$ cat config.mk
export PLATFORM = asap7
export DESIGN_NAME = som_update
export DESIGN_NICKNAME = d
export VERILOG_FILES = /design/src/rtl/som_pkg.sv /design/src/rtl/som_ch_update.sv /design/src/rtl/som_update.sv
export SDC_FILE = /design/constraint.sdc
export NUM_CORES = 1
export LEC_CHECK = 0
export ABC_AREA = 1
export CORE_UTILIZATION = 48
export CORNER = WC
export CTS_CLUSTER_SIZE = 12
export DETAILED_ROUTE_END_ITERATION = 10
export DONT_BUFFER_PORTS = 1
export HOLD_SLACK_MARGIN = 15.0
export PLACE_DENSITY = 0.73
export SYNTH_ARGS = -nofsm -noshare
export SYNTH_HDL_FRONTEND = slang
export SYNTH_SLANG_ARGS = --single-unit
$ cat constraint.sdc
# times in ps, capacitances in fF
create_clock -name clk -period 1371 [get_ports clk]
set_input_delay 137.1 -clock clk [delete_from_list [all_inputs] [get_ports clk]]
set_output_delay 137.1 -clock clk [all_outputs]
set_load 2 [all_outputs]
$ cat src/rtl/som_pkg.sv
// som_pkg: shared types and sizes for the SOM weight-update stage.
package som_pkg;

    localparam int NUM_NEURON = 8;
    localparam int CH_W       = 8;
    localparam int W_W        = 24;
    localparam int IDX_W      = 3;
    localparam int SH_W       = 4;

    typedef enum logic [2:0] {
        IDLE  = 3'd0,
        UPD_L = 3'd1,
        UPD_C = 3'd2,
        UPD_R = 3'd3,
        DONE  = 3'd4
    } state_t;

endpackage

$ cat src/rtl/som_ch_update.sv
// som_ch_update: one 8-bit channel of w + ((x - w) >>> sh).
module som_ch_update
    import som_pkg::*;
(
    input  logic [CH_W-1:0] w,
    input  logic [CH_W-1:0] x,
    input  logic [SH_W-1:0] sh,
    output logic [CH_W-1:0] w_new
);

    logic signed [CH_W:0] diff;
    logic signed [CH_W:0] step;
    logic signed [CH_W:0] sum;

    assign diff = $signed({1'b0, x}) - $signed({1'b0, w});
    assign step = diff >>> sh;
    // The result stays between w and x, so the low bits are exact.
    assign sum   = $signed({1'b0, w}) + step;
    assign w_new = sum[CH_W-1:0];

endmodule

$ cat src/rtl/som_update.sv
// som_update: moves the winner and its neighbours toward the
// training pixel, one neuron per cycle, through a shared write port.
module som_update
    import som_pkg::*;
#(
    parameter int SH_WIN = 1,
    parameter int SH_NB  = 2
) (
    input  logic             clk,
    input  logic             rst,
    input  logic             start,
    input  logic [IDX_W-1:0] win_index,
    input  logic [W_W-1:0]   pixel,
    input  logic             init_en,
    input  logic [IDX_W-1:0] init_index,
    input  logic [W_W-1:0]   init_w,
    output logic             busy,
    output logic             done,
    output logic [W_W-1:0]   w0,
    output logic [W_W-1:0]   w1,
    output logic [W_W-1:0]   w2,
    output logic [W_W-1:0]   w3,
    output logic [W_W-1:0]   w4,
    output logic [W_W-1:0]   w5,
    output logic [W_W-1:0]   w6,
    output logic [W_W-1:0]   w7
);

    state_t           state_q;
    state_t           state_d;
    logic [IDX_W-1:0] idx_q;
    logic [W_W-1:0]   pix_q;
    logic [W_W-1:0]   w_q [NUM_NEURON];

    logic             accept;
    logic [IDX_W-1:0] upd_idx;
    logic [SH_W-1:0]  sh;
    logic [W_W-1:0]   upd_src;
    logic [W_W-1:0]   upd_w;

    logic             wr_en;
    logic [IDX_W-1:0] wr_idx;
    logic [W_W-1:0]   wr_data;

    assign accept = (state_q == IDLE) && start;

    always_comb begin
        state_d = state_q;
        case (state_q)
            IDLE: begin
                if (start)
                    state_d = (win_index == '0) ? UPD_C : UPD_L;
            end
            UPD_L: state_d = UPD_C;
            UPD_C: state_d = (idx_q == IDX_W'(NUM_NEURON - 1)) ? DONE : UPD_R;
            UPD_R: state_d = DONE;
            DONE:  state_d = IDLE;
            default: state_d = IDLE;
        endcase
    end

    always_comb begin
        upd_idx = idx_q;
        sh      = SH_W'(SH_WIN);
        case (state_q)
            UPD_L: begin
                upd_idx = idx_q - IDX_W'(1);
                sh      = SH_W'(SH_NB);
            end
            UPD_R: begin
                upd_idx = idx_q + IDX_W'(1);
                sh      = SH_W'(SH_NB);
            end
            default: ;
        endcase
    end

    assign upd_src = w_q[upd_idx];

    for (genvar c = 0; c < 3; c++) begin : g_ch
        som_ch_update u_ch (
            .w     (upd_src[c*CH_W +: CH_W]),
            .x     (pix_q[c*CH_W +: CH_W]),
            .sh    (sh),
            .w_new (upd_w[c*CH_W +: CH_W])
        );
    end

    // Start wins over a same-cycle preload; preloads only land in IDLE.
    always_comb begin
        wr_en   = 1'b0;
        wr_idx  = upd_idx;
        wr_data = upd_w;
        unique case (1'b1)
            (state_q == UPD_L) || (state_q == UPD_C) || (state_q == UPD_R): begin
                wr_en = 1'b1;
            end
            (state_q == IDLE) && init_en && !start: begin
                wr_en   = 1'b1;
                wr_idx  = init_index;
                wr_data = init_w;
            end
            default: ;
        endcase
    end

    always_ff @(posedge clk) begin
        if (rst) begin
            state_q <= IDLE;
            idx_q   <= '0;
            pix_q   <= '0;
            for (int i = 0; i < NUM_NEURON; i++)
                w_q[i] <= '0;
        end else begin
            state_q <= state_d;
            if (accept) begin
                idx_q <= win_index;
                pix_q <= pixel;
            end
            if (wr_en)
                w_q[wr_idx] <= wr_data;
        end
    end

    assign busy = (state_q != IDLE);
    assign done = (state_q == DONE);

    assign w0 = w_q[0];
    assign w1 = w_q[1];
    assign w2 = w_q[2];
    assign w3 = w_q[3];
    assign w4 = w_q[4];
    assign w5 = w_q[5];
    assign w6 = w_q[6];
    assign w7 = w_q[7];

endmodule

# ---- Yosys cells after proc, flatten, opt, wreduce, memory -nomap -nowiden
# Memories as Yosys holds them, arrays and structs flattened.
# Index checks and enable logic that the tools add are counted.
dict set report word_totals {
  ff_bits 30
  mem_bits_rw 192
  word_cells 50
  memories 1
}
# memory words width rd rd_clocked_by_memory_dff write_ports line_no
set memory_table {}
lappend memory_table {w_q 8 24 9 0 8 som_update.sv:33} ;# logic [W_W-1:0] w_q [NUM_NEURON];
dict set report classes {
  addsub 8
  n_eq_ne 6
  shifts 3
  mux 17
  n_reduce_logical 12
}
# op count
set op_table {}
lappend op_table {{two-way mux 24 bit} 2}
lappend op_table {{>>> shifter 9 x 2 -> 8 bit} 3}
lappend op_table {{subtractor 8 x 8 -> 9 bit} 3}
lappend op_table {{adder 8 bit} 3}
lappend op_table {{OR reduction 24 bit} 1}
lappend op_table {{two-way mux 3 bit} 4}
lappend op_table {{one-hot mux 3 bit (4 select lines)} 1}
lappend op_table {{two-way mux 1 bit} 7}
lappend op_table {{equality test 3 x 2 -> 1 bit, second input constant} 2}
lappend op_table {{equality test 3 bit, second input constant} 2}
lappend op_table {{zero test 3 bit} 2}
lappend op_table {{one-hot mux 3 bit (2 select lines)} 1}
lappend op_table {{two-way mux 2 bit} 2}
lappend op_table {{OR reduction 2 bit} 2}
lappend op_table {{adder 3 x 1 -> 3 bit, second input constant} 1}
lappend op_table {{equality test 3 x 1 -> 1 bit, second input constant} 1}
lappend op_table {{logical AND 1 bit} 3}
lappend op_table {{nonzero test 3 bit} 1}
lappend op_table {{subtractor 3 x 1 -> 3 bit, second input constant} 1}
lappend op_table {{logical OR 1 bit} 2}
lappend op_table {{inequality test 2 bit, second input constant} 1}
lappend op_table {{zero test 1 bit} 1}

# ---- Logic depth before layout (Yosys ltp)
# Gate-level depths: netlist of run 1.
dict set report logic_depth {
  word_depth 10
  depth_mapped 30
  mapped_depth_nobuf 26
}

# ---- Hierarchy
# From an unflattened synthesis of run 1, not the netlist that was laid out.
dict set report hier_totals {
  hier_cells 2233
  hier_area_um2 274.264
}
# mod n_inst cells_each area_each_um2 seq_area_each_um2
set modules_own_cells {}
lappend modules_own_cells {som_update 1 1450 192.164 64.735}
lappend modules_own_cells {som_ch_update 3 261 27.367 0.000}

# ---- Worst setup path after synthesis of run 1
# Ideal clock, no wire load.
dict set report synth_timing {
  path_kind {flip-flop to flip-flop}
  from {reg state_q[2]}
  to {mem w_q[1][20]}
  arrival_ps 1135.1
  setup_slack_ps 208.3
  stages_incl_launch_ff 31
  path_buffers 5
  cell_sequence {DFFHQNx1 BUFx12f INVx5 OAI21x1 BUFx6f NAND2x2 BUFx6f BUFx2 NOR2x1 AOI21x1 NAND2x1 AND2x2 OAI21x1 NAND2x1 NAND2x1 INVx1 FAx1 AND2x2 AOI21x1 NOR2x1 FAx1 INVx1 FAx1 INVx1 FAx1 INVx1 FAx1 NOR2x1 AO21x1 AO32x1 BUFx2}
}
# element line_no
set synth_rtl {}
lappend synth_rtl {{from (decl)} som_update.sv:29} ;# state_t state_q;
lappend synth_rtl {{from (signal assigned)} som_update.sv:115} ;# state_q <= state_d;
lappend synth_rtl {{to (decl)} som_update.sv:33}

==> metrics.txt, run 1 <==
status=finished, final reports clean; R2R setup slack=101 ps; Die ar.=555 um^2; initial drt markers=378; post-synth cell types=40; WP data arrival=1364 ps; Clock Latency Late Sink=132 ps; Avg Inst Size Synth=0.115 um^2; Placer Congestion=0.619; worst hold stages=2; FF-to-FF End=w_q[6][14]; share of post-route cells with drive strength above 1=13.0%; M2 usage=27.6%; Post-DRT Antenna Nets=0; Final TNS setup=0 ps; core box area=458 um^2; Min-Delay Path Class=primary input to register; clock slew at reported path FFs=18 ps; port buffer count=0; crit end category=register; clock root cell=BUFx8; GRT M3 Usage=23.3%; most common cell after layout, fill and taps aside=INVx1; RSZ-0062 raised after global routing=no; # setup viols final=0; Total Routing Usage GR=12.5%; first-pass GRT wire length=8.56 mm; CTS tree=done; Final HPWL DP=4.71 mm; Nets=1836; drt total wl=5.97 mm; slowest stage cell, crit path=DFFHQNx1; Post-Synthesis Cell Area=223 um^2; RR Startpoint=state_q[2]; worst setup path start=state_q[2]; Setup Buffers After CTS=0; Via Count=16100; Data required, critical path=1465 ps; Remaining Overflow, GRT=0; YS warnings=1; M2 Routed Length=2.03 mm; Num CTS Buffers=22; H-Tree Depth=1; Top-Level Pins=252; CP Launch Type=register; headroom to the max-slew limit=24.4%; Final Skew=13.9 ps; clock period minus worst slack=1270 ps; Syn Inst Count=1946; cell mode on critical path=AOI21x1; row count=79; ys flop type=DFFHQNx1; end point of the critical path=w_q[6][14]; LEAKAGE=2550 nW; crit path max fanout=10; Reg2Reg Depth=25; DRT Pass-1 Iters=4; M3 WL=2.64 mm; area delta synth->final=-2.08%; post-CTS resize count=0; fin area=219 um^2; Core Util, Final=47.7%; Vias/cell=8.35; Die X=23.6 um; largest delay contributor family on the critical path=simple AND/OR/NAND/NOR gates; WP buf/inv=5; DR DRC count=0; sequential fraction of the synthesis area=29.0%; M4 WL=1.03 mm; Fin. Hold Viols=0; max-slew violations=0; #FFs+latches synth=222; clock buffer depth=3; die height=23.6 um; Crit path depth=25; Tcrit/Tclk final=92.6%; Mapped Nets=2017; max_cap viols=0; dpl cell area=212 um^2; clk sink count=222; largest net degree at the start of global routing=48; FFs w/ async S/R, synth=0%; n_diodes=0; drt wl/cell=3.10 um; GR Util M4=7.36%; Slew @ Worst Pin=242 ps; busiest grt layer=M2; most frequent cells in the layout=INVx1, NAND2x1, DFFHQNx1, OAI21x1, NOR2x1; top cell type's share of synthesized area=29.0%; worst setup path category=register to register; VDD IR max=2060 uV; Starting Density=48.7%; vias in the first global route=13800; Power Dens Cells=3940 nW/um^2; Fmax=787 MHz; Layout fillers=2275; top area cells in the synthesized netlist=DFFHQNx1, NAND2x1, OAI21x1; peak per-stage delay on the critical path=142 ps; cell taking the most area after synthesis=DFFHQNx1
-- worst reg2reg max path, stage by stage, from the launching register on --
cell,delay (ps)
DFFHQNx1,142
INVx5,40
NOR2x2,54
NAND2x2,37
NOR2x1,33
OAI21x1,20
NAND2x1,82
BUFx2,80
AOI21x1,39
NOR2x1,38
INVx1,42
FAx1,65
BUFx2,63
NAND3x1,22
AOI21x1,40
NOR2x1,27
OAI21x1,35
AND2x2,46
FAx1,35
FAx1,52
INVx1,37
NAND3x1,40
AOI21x1,21
XOR2x2,52
AOI21x1,53
OAI21x1,38
-- state kept, by name, indices dropped and copies added, names as in the netlist --
signal and flops:
state_q 3, w_q 192, idx_q 3, pix_q 24
-- where the power goes --
| group | internal [W] | switching, W | leakage [nW] |
|---|---|---|---|
| sequential | 0.000189 | 0.0000146 | 571 |
| clock | 0.0000842 | 0.0000580 | 153 |
| combinational | 0.000168 | 0.000345 | 1830 |
-- through the flow --
stage	hold slack, ps	worst slack, ps	cells	total power (W)
after CTS	23.6	111	1923	0.000857
after global routing	22.2	55.1	1923	0.000888
final	27.9	101	1923	0.000862
after floorplan	74.6	208	1946	0.000664
after detailed placement	77.9	121	1898	0.000717
after global placement	76.7	142	1898	0.000713
-- layer usage --
layer | part of all wire [%] | vias up
M7 | 0 | -
M6 | 0.050 | 0
M5 | 4.5 | 2
M4 | 17 | 212
M3 | 44 | 1310
M2 | 34 | 8710
M1 | - | 5816
-- cell families after synthesis --
logic type	share of synthesized area (%)
buffers and inverters	14.8
adder cells (fa/ha/maj)	1.36
AND/OR/NAND/NOR	22.6
AO/OA/AOI/OAI	29.9
XOR/XNOR	2.32
flip-flops	29.0
-- cell usage after synthesis, drive strengths merged, types with 34 or more instances --
library cell,count
AND2,40
AO21,102
AO32,104
AOI21,126
BUF,242
DFFHQN,222
INV,309
NAND2,293
NOR2,147
OAI21,155
OAI22,34
-- how the worst min path moves through the flow --
stage	startpoint	endpoint	slack, ps
finish	rst	state_q[2]	28
global route	rst	state_q[2]	22
CTS	rst	state_q[2]	24
detailed placement	w_q[0][13]	w_q[0][13]	78
global placement	w_q[6][12]	w_q[6][12]	77
floorplan	w_q[2][4]	w_q[2][4]	75
-- repair_timing --
item	4_1_cts	5_1_grt
hold buffers	1	0
setup endpoints to repair	0	0
hold endpoints to repair	1	0
-- area by class of cell --
class | instances | area [um^2] | share of cell area, %
Inverter | 309 | 13.7 | 6.28
Clock buffer | 23 | 6.94 | 3.17
Tap cell | 158 | 4.61 | 2.11
Multi-Input combinational cell | 1173 | 126 | 57.4
Sequential cell | 222 | 64.7 | 29.6
Timing Repair Buffer | 37 | 2.97 | 1.36
Clock inverter | 1 | 0.102 | 0.0467
No activity file was read; power rests on OpenSTA's default activity.
==> run 2: changes to the inputs <==
--- a/config.mk
+++ b/config.mk
@@ -13,6 +13,9 @@
 export DONT_BUFFER_PORTS = 1
 export HOLD_SLACK_MARGIN = 15.0
 export PLACE_DENSITY = 0.73
+export RECOVER_POWER = 100
 export SYNTH_ARGS = -nofsm -noshare
 export SYNTH_HDL_FRONTEND = slang
+export SYNTH_HIERARCHICAL = 1
+export SYNTH_MINIMUM_KEEP_SIZE = 0
 export SYNTH_SLANG_ARGS = --single-unit
==> metrics.txt, run 2 <==
largest net degree at the start of global routing=97; DR DRC count=0; clk sink count=222; vias in the first global route=17100; Final HPWL DP=5.22 mm; setup slack at placement=18.4 ps; Remaining Overflow, GRT=0; Post-Synthesis Cell Area=274 um^2; busiest grt layer=M2; largest reg by FF count=w_q; n_diodes=0; row count=88; top area cells in the synthesized netlist=DFFHQNx1, OAI21x1, NAND3x1; M2 usage=26.9%; clock slew at reported path FFs=19 ps; YS warnings=35; crit path max fanout=96; Starting Density=48.4%; top-count cell post-synth=INVx1; cell taking the most area after synthesis=DFFHQNx1; R2R setup slack=42 ps; sequential fraction of the synthesis area=23.6%; RSZ-0062 raised after global routing=no; clock root cell=BUFx8; DRT Pass-1 Iters=4; VDD IR max=1380 uV; headroom to the max-slew limit=8.98%; Clock Latency Late Sink=131 ps; top cell type's share of synthesized area=23.6%; clock period minus worst slack=1329 ps; commonest cells in the netlist=INVx1, OAI21x1, DFFHQNx1, NAND3x1, AO21x1; max_cap viols=0; share of post-route cells with drive strength above 1=16.3%; Final Worst Setup Slack=42.4 ps; Via Count=19100; Die ar.=671 um^2; most common cell after layout, fill and taps aside=INVx1; port buffer count=0; Vias/cell=8.33; Num CTS Buffers=22; Largest register FFs=192; Final TNS setup=0 ps; drt wl/cell=2.96 um; Tcrit/Tclk final=96.9%; Placer Congestion=0.593; Die X=25.9 um; LEAKAGE=3050 nW; most frequent cells in the layout=INVx1, OAI21x1, DFFHQNx1, NAND3x1, NAND2x1; Avg Inst Size Synth=0.123 um^2; CTS tree=done; die height=25.9 um; clock buffer depth=3; Fin. Hold Viols=0; Final Skew=14.7 ps; status=finished, final reports clean; core box area=567 um^2; max-slew violations=0; ys flop type=DFFHQNx1; post-synth cell types=38; Syn Inst Count=2233; crit end category=register; Power Dens Cells=4210 nW/um^2; hold buffers post-CTS=0; first-pass GRT wire length=10.0 mm; GR Util M4=6.08%; area delta synth->final=-0.723%; Slew @ Worst Pin=291 ps; Min-Delay Path Class=primary input to register; worst setup path category=register to register; WP data arrival=1443 ps; initial drt markers=309; H-Tree Depth=1; biggest regs=w_q: 192 flops, pix_q: 24 flops; CP Launch Type=register; drt total wl=6.77 mm; Data required, critical path=1485 ps; #FFs+latches synth=222; Post-DRT Antenna Nets=0; Fmax=753 MHz; GRT M3 Usage=23.1%; Total Routing Usage GR=11.9%; Nets=2178; Top-Level Pins=252; FFs w/ async S/R, synth=0%; # setup viols final=0
-- run 2: metal layers --
layer  wire (um)  vias to the layer above
M1             -                     6968
M6             1                        0
M5           187                        2
M2          2430                    10600
M4          1020                      205
M3          3130                     1300
M7             0                        -
-- run 2: critical path, stage by stage, from the launching register on --
cell and delay (ps):
DFFHQNx1 111, INVx2 34, NAND2x2 28, NAND2x1 38
BUFx6f 83, AND3x1 77, AOI211x1 24, OAI22x1 68
NAND2x2 30, FAx1 61, INVx1 43, NAND3x2 46
NAND2x2 29, NAND2x1 21, AND3x1 61, OAI21x1 31
AOI21x1 38, OAI21x1 32, NAND2x1 55, NOR2x2 33
NAND2x1 23, OAI21x1 21, XOR2x1 39, AND2x2 32
AO21x1 86, NAND3x1 63, OAI21x1 25
-- run 2: timing repair --
item                       4_1_cts  5_1_grt
setup endpoints to repair        0      117
gates resized for setup          0        7
setup buffers                    0        7
-- run 2: area by class of cell --
cell class,instances,area (um^2)
clock buffers,23,6.94
clock inverters,1,0.102
fillers,2789,295
inverters,369,16.8
multi-input cells,1440,174
flip-flops and latches,222,64.7
well taps,176,5.13
tie cells,15,0.656
repair buffers,44,3.91
-- run 2: path summary, 6_finish.rpt --
check | from | end | cells after the start
worst max-delay path | state_q[0] | w_q[0][15] | 26
worst min-delay path | pixel[19] | pix_q[19] | 1
worst min register to register | w_q[5][12] | w_q[5][12] | 1
worst max register to register | state_q[0] | w_q[0][15] | 26
-- run 2: cells by family (layout without fill, tap and decap cells) --
kind of cell / Yosys count / after routing / share of synthesized area, %
adder cells (fa/ha/maj): 9 / 9 / 0.590
XOR/XNOR: 60 / 60 / 3.62
AND/OR/NAND/NOR: 628 / 628 / 28.2
AO/OA/AOI/OAI: 743 / 743 / 31.1
flip-flops: 222 / 222 / 23.6
buffers and inverters: 570 / 437 / 12.9
other: 1 / 15 / 0.0159
-- run 2: where the power goes --
group / internal [W] / switching, W / total [W]
logic: 0.000265 / 0.000530 / 0.000798
registers: 0.000188 / 0.0000176 / 0.000206
clock network: 0.0000842 / 0.0000595 / 0.000144
-- run 2: per-stage QoR --
step	instance area, um^2	util, %	std cells	power [W]	hold WS [ps]
floorplan	275	-	2247	0.000964	74.1
global placement	265	46.7	2259	0.000991	76.4
detailed placement	265	46.7	2259	0.000998	77.1
CTS	272	47.9	2283	0.00114	26.0
global route	272	48.0	2290	0.00119	23.6
finish	272	48.0	2290	0.00115	30.7
==> run 3: changes to the inputs <==
--- a/config.mk
+++ b/config.mk
@@ -6,13 +6,13 @@
 export NUM_CORES = 1
 export LEC_CHECK = 0
 export ABC_AREA = 1
+export BUFFER_PORTS_ARGS = -buffer_cell BUFx2_ASAP7_75t_R
 export CORE_UTILIZATION = 48
 export CORNER = WC
 export CTS_CLUSTER_SIZE = 12
 export DETAILED_ROUTE_END_ITERATION = 10
-export DONT_BUFFER_PORTS = 1
 export HOLD_SLACK_MARGIN = 15.0
-export PLACE_DENSITY = 0.73
+export PLACE_DENSITY = 0.77
 export RECOVER_POWER = 100
 export SYNTH_ARGS = -nofsm -noshare
 export SYNTH_HDL_FRONTEND = slang
==> metrics.txt, run 3 (synthesized netlist as in run 2, its figures left out) <==
Layout fillers=2883; clock buffer depth=3; largest net degree at the start of global routing=97; DRT Pass-1 Iters=6; die height=25.9 um; R2R setup slack=33 ps; Final Skew=13.3 ps; vias in the first global route=18300; CTS tree=done; sequential cell area=64.7 um^2; Num CTS Buffers=22; FF-to-FF End=w_q[2][12]; end point of the critical path=w_q[2][12]; Die X=25.9 um; drt wl/cell=2.72 um; Data required, critical path=1478 ps; clock slew at reported path FFs=19 ps; row count=88; status=complete, but fails checks; largest reg by FF count=w_q; VDD IR max=1370 uV; Via Count=20200; headroom to the max-slew limit=-13.9%; Die ar.=671 um^2; Reg2Reg Depth=26; first-pass GRT wire length=10.4 mm; Clock Latency Late Sink=131 ps; port buffer count=251; Placer Congestion=0.625; violated checks=max-slew violations; worst setup path category=register to register; Hold Crit Start=pixel[6]; Design Power=0.00117 W; Remaining Overflow, GRT=0; CP Launch Type=register; Largest register FFs=192; clk sink count=222; Final HPWL DP=5.35 mm; crit path max fanout=96; DR DRC count=0; WP data arrival=1445 ps; initial drt markers=438; Power Dens Cells=4020 nW/um^2; Min-Delay Path Class=primary input to register; Starting Density=48.4%; Tcrit/Tclk final=97.6%; Nets=2431; clock root cell=BUFx8; fin area=291 um^2; most common cell after layout, fill and taps aside=INVx1; share of post-route cells with drive strength above 1=25.2%; Total Routing Usage GR=12.1%; LEAKAGE=3520 nW; H-Tree Depth=1; most frequent cells in the layout=INVx1, OAI21x1, BUFx2, DFFHQNx1, NAND3x1; Fin. Hold Viols=0; RR Startpoint=state_q[2]; multi-input logic area=174 um^2; biggest regs=w_q: 192 flops, pix_q: 24 flops; max_cap viols=0; max-slew violations=55; Top-Level Pins=252; Post-DRT Antenna Nets=0; # setup viols final=0; Fmax=747 MHz; core box area=567 um^2; area delta synth->final=6.03%; Slew @ Worst Pin=365 ps; Final TNS setup=0 ps; drt total wl=6.91 mm; worst setup path start=state_q[2]; Vias/cell=7.93; crit end category=register; clock period minus worst slack=1338 ps; n_diodes=0; RSZ-0062 raised after global routing=no; dpl cell area=284 um^2
[run 3: cell count changes in the layout (fill, tap and decap cells not counted)]
cell	before	now
BUFx2	29	282
BUFx5	2	5
BUFx3	5	3
INVx1	339	341
INVx2	20	18
AND2x2	36	37
AND2x4	2	1
AND3x1	58	57
AND3x2	1	2
BUFx4	1	0
BUFx6f	7	6
BUFx8	3	4
NAND2x1	138	137
NAND2x2	27	28
[run 3: worst min-delay path by stage]
stage,slack [ps],cells past startpoint,to
after floorplan,74,1,w_q[0][22]
after global placement,76,1,w_q[1][6]
after detailed placement,77,1,w_q[5][20]
after CTS,52,2,pix_q[20]
after global routing,51,2,pix_q[18]
final,58,2,pix_q[6]
[run 3: critical path, cell delays in order (launching register included)]
cell	delay [ps]
DFFHQNx2	109
INVx3	25
NOR2x2	36
NAND2x2	22
BUFx8	66
AO21x1	69
OA21x2	31
AO21x1	37
OAI22x1	52
NAND2x2	29
FAx1	63
INVx1	44
NAND3x2	46
NAND2x2	30
XOR2x2	47
OAI21x1	25
AND2x2	45
OAI21x1	25
OR2x2	47
FAx1	50
AOI21x1	38
OAI21x1	33
XOR2x2	47
AND2x2	30
AO21x1	90
NAND3x1	64
OAI21x1	26
[run 3: power breakdown]
part	switching (W)	internal, W
combinational	0.000538	0.000280
sequential	0.0000168	0.000188
clock	0.0000594	0.0000842
total	0.000614	0.000552
[run 3: area by class of cell]
cell class / instances / area share [%]
tie cells: 15 / 0.226
inverters: 369 / 5.75
flip-flops and latches: 222 / 22.3
multi-input cells: 1440 / 59.9
well taps: 176 / 1.76
clock buffers: 23 / 2.39
clock inverters: 1 / 0.0351
repair buffers: 297 / 7.72
[run 3: stage by stage]
step / hold WS, ps / instances / util [%] / worst slack, ps
global route: 51.0 / 2543 / 51.3 / 2.74
finish: 57.8 / 2543 / 51.3 / 33.2
CTS: 52.4 / 2540 / 51.3 / 16.9
global placement: 76.4 / 2516 / 50.0 / 61.9
detailed placement: 77.2 / 2516 / 50.0 / 32.1
floorplan: 74.1 / 2247 / - / 120
[run 3: routing by layer]
layer | wire length, um | vias to the layer above | global-route usage [%]
M2 | 2600 | 11100 | 29.3
M6 | 2 | 2 | 0
M5 | 226 | 6 | 2.36
M7 | 4 | - | 0.0583
M4 | 851 | 229 | 3.34
M1 | - | 7474 | -
M3 | 3230 | 1380 | 23.8
[run 3: what timing repair did]
action / in CTS / in global routing
setup buffers: 0 / 3
setup endpoints to repair: 0 / 79
hold buffers: 0 / 0
resized for setup: 0 / 8
